File: config.mk
export PLATFORM = asap7
export DESIGN_NAME = uop_issue_queue
export DESIGN_NICKNAME = d
export VERILOG_FILES = /design/src/rtl/uop_issue_queue.sv
export SDC_FILE = /design/constraint.sdc
export NUM_CORES = 1
export LEC_CHECK = 0
export ABC_AREA = 1
export BUFFER_PORTS_ARGS = -buffer_cell BUFx4_ASAP7_75t_R
export CELL_PAD_IN_SITES_DETAIL_PLACEMENT = 1
export CELL_PAD_IN_SITES_GLOBAL_PLACEMENT = 1
export CORE_MARGIN = 2
export CORE_UTILIZATION = 35
export CORNER = TC
export DETAILED_ROUTE_END_ITERATION = 10
export PLACE_DENSITY_LB_ADDON = 0.1
export SLEW_MARGIN = 5
export SYNTH_ARGS = -nofsm -noshare
export SYNTH_HDL_FRONTEND = slang
export SYNTH_SLANG_ARGS = --single-unit
export TNS_END_PERCENT = 20
File: constraint.sdc
# times in ps, capacitances in fF
create_clock -name CLK -period 500 [get_ports CLK]
set_input_delay 50 -clock CLK [delete_from_list [all_inputs] [get_ports CLK]]
set_output_delay 50 -clock CLK [all_outputs]
set_load 2 [all_outputs]
File: src/rtl/uop_issue_queue.sv
// uop_issue_queue
//
// Purpose:
//   Circular buffer between the uop translator and the RF stage. It accepts
//   one 39-bit uop per cycle from the translator and presents the oldest
//   buffered uop on Iword. While the RF stage stalls, the head uop stays on
//   Iword. When the queue is empty, or while RST is low, NOP_UOP is driven.
//   An EXE-stage PC redirect (PCupdate) discards every buffered uop.
//
// Ports:
//   CLK          in   clock; all state changes on the rising edge
//   RST          in   synchronous active-low reset
//   uop_in       in   39-bit uop from translator ([27] = EOI)
//   uop_valid    in   uop_in is valid this cycle
//   uop_ready    out  queue accepts uop_in this cycle (registered state + RST)
//   Iword        out  uop presented to the RF stage (NOP_UOP when empty)
//   issue_valid  out  Iword carries a real queued uop
//   pipe_stall   in   RF stage cannot consume Iword this cycle
//   PCupdate     in   EXE redirect; flush the queue at the edge
//   occupancy    out  number of valid entries (0..DEPTH)
//   eoi_pending  out  number of valid entries with the EOI bit set
module uop_issue_queue #(
  parameter int          DEPTH   = 4,
  parameter int          PTR_W   = 2,
  parameter logic [38:0] NOP_UOP = 39'h0
) (
  input  logic             CLK,
  input  logic             RST,
  input  logic [38:0]      uop_in,
  input  logic             uop_valid,
  output logic             uop_ready,
  output logic [38:0]      Iword,
  output logic             issue_valid,
  input  logic             pipe_stall,
  input  logic             PCupdate,
  output logic [PTR_W:0]   occupancy,
  output logic [PTR_W:0]   eoi_pending
);

  localparam logic [PTR_W:0] FULL_CNT = (PTR_W+1)'(DEPTH);
  localparam logic [PTR_W:0] ONE_CNT  = (PTR_W+1)'(1);
  localparam logic [PTR_W-1:0] ONE_PTR = PTR_W'(1);

  logic [38:0]      r_mem [DEPTH];
  logic [PTR_W-1:0] r_head;
  logic [PTR_W-1:0] r_tail;
  logic [PTR_W:0]   r_occ;
  logic [PTR_W:0]   r_eoi;

  logic w_empty;
  logic w_push;
  logic w_pop;
  logic w_pushEoi;
  logic w_popEoi;

  // Ready depends only on registered occupancy and RST, so a full queue that
  // pops this cycle still refuses the incoming uop; it is taken next cycle.
  assign w_empty   = (r_occ == '0);
  assign uop_ready = RST & (r_occ != FULL_CNT);

  // A redirect suppresses both push and pop in its own cycle.
  assign w_push    = uop_valid & uop_ready & ~PCupdate;
  assign w_pop     = ~pipe_stall & ~w_empty & ~PCupdate;
  assign w_pushEoi = w_push & uop_in[27];
  assign w_popEoi  = w_pop & r_mem[r_head][27];

  // Issue side is purely a function of registered state and RST; there is
  // no bypass from uop_in, so a push becomes visible the following cycle.
  assign Iword       = (w_empty || !RST) ? NOP_UOP : r_mem[r_head];
  assign issue_valid = ~w_empty & RST;

  assign occupancy   = r_occ;
  assign eoi_pending = r_eoi;

  // Storage has no reset: entries are only ever read while counted valid.
  always_ff @(posedge CLK) begin
    if (RST && w_push) begin
      r_mem[r_tail] <= uop_in;
    end
  end

  // Pointer, occupancy and EOI bookkeeping. Reset takes priority over the
  // flush, and the flush over any push/pop. Simultaneous push and pop leave
  // occupancy unchanged; EOI count applies the net of both edges.
  always_ff @(posedge CLK) begin
    if (!RST) begin
      r_head <= '0;
      r_tail <= '0;
      r_occ  <= '0;
      r_eoi  <= '0;
    end else if (PCupdate) begin
      r_head <= '0;
      r_tail <= '0;
      r_occ  <= '0;
      r_eoi  <= '0;
    end else begin
      if (w_push) begin
        r_tail <= r_tail + ONE_PTR;
      end
      if (w_pop) begin
        r_head <= r_head + ONE_PTR;
      end
      case ({w_push, w_pop})
        2'b10:   r_occ <= r_occ + ONE_CNT;
        2'b01:   r_occ <= r_occ - ONE_CNT;
        default: r_occ <= r_occ;
      endcase
      case ({w_pushEoi, w_popEoi})
        2'b10:   r_eoi <= r_eoi + ONE_CNT;
        2'b01:   r_eoi <= r_eoi - ONE_CNT;
        default: r_eoi <= r_eoi;
      endcase
    end
  end

endmodule

==> metrics.yaml <==
status:
  status: "finished clean"
setup_path:
  crit_path_max_fanout: 13
  r2r_end: "r_mem[3][32]"
  startpoint: "occupancy[0]"
  crit_required_ps: 450
  r2r_cells: 7
  worstReg2RegStart: "occupancy[0]"
  critical_path_class: "reg2out"
  arrival_ps: 377
  ff2ff_setup_slack_ps: 147
  critPathLaunchType: "register"
  endpoint_kind: "output pin"
global_route:
  grt_pass1_vias: 7741
  grt_max_degree: 67
  grt.overflow.total: 0
  grt.total_usage_pct: 6.52
  grt_pass1_wl_um: 4000
synthesis:
  syn_area_per_cell_um2: 0.133
  synth_cell_types: 28
  synth_seq_cells: 168
  seq_area_frac_synth_pct: 44.2
  syn_inst: 831
  yosysWarnings: 1
  syn-num-nets: 875
  syn-cell-area_um2: 111
timing:
  finalMaxSlewViolations: 0
  finalHoldViolCount: 0
  final.setup.tns_ps: 0
  finalSetupViolCount: 0
  worstMarginPinSlew_ps: 185
  max_freq_ghz: 2.34
  timing.final.crit_share_pct: 85.4
  final.setup_skew_ps: 5.82
  rsz0062_at_grt: "no"
  slew_headroom_pct: 42.1
  fin_crit_ps: 427
cts:
  root_buffer: "BUFx4"
  numCtsBuffers: 17
  clk_pin_slew_ps: 17
  cts_setup_buffers: 0
  htree_levels: 4
  cts-resized-gates: 0
  cts_tree: "built"
  clock_path_buffers: 2
  insertion_delay_ps: 86
  cts.sinks: 168
  postCtsHoldBufs: 40
place:
  place_area_um2: 118
  gp_congestion: 0.525
  dp_cells: 1001
  hpwl_um: 1640
  io_buffers: 90
floorplanning:
  fp.coreArea_um2: 311
  die_h_um: 21.8
  num_rows: 65
  dieArea_um2: 475
  io_pins: 91
  die_w_um: 21.8
  start_util_pct: 35.6
pwr:
  ir_worst_vdd_uv: 2690
  powerDensity_mw_per_mm2: 8370
  totalPowerFinal_mw: 1.08
  power.leakage_nw: 119
route:
  wl_per_cell_um: 2.36
  drt_iter0_markers: 162
  firstDrtPassIters: 2
  wl_m4_um: 138
  wl_m2_um: 1050
  antenna_left: 0
  wl_m3_um: 1290
  vias: 7327
  drt_wl_total_um: 2530
  drc_errors: 0
  vias_per_cell: 6.83
finish:
  area_growth_pct: 15.9
  fillers: 1850
  layout_common_cells: "AO21x1, NOR2x1, DFFHQNx1"
  nNetsFinal: 974
  layout.cells.non_filler: 1073
  drive_above_1_share_pct: 26.2
  design_area_um2: 128
  layout.core_utilization_pct: 41.3
  antennaDiodeCount: 0
  final_common_cell: "AO21x1"
worst_hold_path:
  hp-start: "PCupdate"
  holdPathStages: 4
  holdCritPathClass: "in2reg"
  hold_end: "eoi_pending[1]"
flow_run:
  drv_cap: 0
## flip-flops by register name, summed over array words and instances (netlist names), named ones only
name / flops
r_mem: 156
r_head: 2
occupancy: 3
eoi_pending: 3
r_tail: 2
## critical path, cell delays in order (launching register included)
cell,delay [ps]
DFFHQNx1,78
AND2x4,36
AO21x2,54
BUFx3,55
AOI21x1,24
BUFx4,31
## cells in the mapped netlist (all sizes together)
cell | instances | share of area, %
AND3 | 8 | 0.63
NOR2 | 170 | 14
AND2 | 5 | 0.45
AOI21 | 45 | 4.7
AO21 | 310 | 25
DFFHQN | 168 | 44
NAND3 | 3 | 0.43
OR2 | 2 | 0.16
NOR3 | 1 | 0.14
AOI221 | 1 | 0.18
XOR2 | 1 | 0.14
NAND2 | 14 | 1.3
OR3 | 2 | 0.17
OAI21 | 9 | 0.95
OA21 | 5 | 0.46
BUF | 64 | 6.5
INV | 23 | 0.96
## worst max-delay path by stage
stage | endpoint | slack, ps
after floorplan | Iword[17] | 193
after global placement | r_mem[3][30] | 163
after detailed placement | r_mem[1][30] | 156
after CTS | Iword[0] | 65
after global routing | Iword[26] | 52
final | Iword[26] | 73
## power by group
part | total [mW] | internal [mW] | switching [mW]
combinational | 0.149 | 0.0912 | 0.0574
sequential | 0.496 | 0.465 | 0.0312
clock | 0.431 | 0.261 | 0.170
## through the flow
stage	setup WS (ps)	hold slack, ps
3_5_place_dp	156	65.0
6_report	72.9	8.57
2_1_floorplan	193	58.2
3_3_place_gp	163	62.7
5_1_grt	52.1	3.45
4_1_cts	65.3	4.36
## final cells by class
cell class / instances / area, um2 / share of cell area [%]
clock inverters: 8 / 1.53 / 1.19
repair buffers: 144 / 13.6 / 10.6
well taps: 130 / 3.79 / 2.95
inverters: 23 / 1.09 / 0.852
multi-input cells: 576 / 53.6 / 41.7
flip-flops and latches: 168 / 49.0 / 38.2
clock buffers: 24 / 5.83 / 4.54
## logic make-up after synthesis
logic type | after synthesis | synth area share (%)
simple gates | 205 | 16.8
compound gates | 370 | 31.4
xor+xnor | 1 | 0.145
flops | 168 | 44.2
buf+inv | 87 | 7.44
## per-layer routing
layer / track usage [%] / up-vias / share of wire, %
M3: 13.8 / 203 / 51
M2: 13.9 / 4055 / 42
M4: 2.32 / 68 / 5.4
M6: 0 / 0 / 0
M1: - / 3001 / -
M7: 0 / - / 0
M5: 1.54 / 0 / 2.2
No activity file was read; power rests on OpenSTA's default activity.
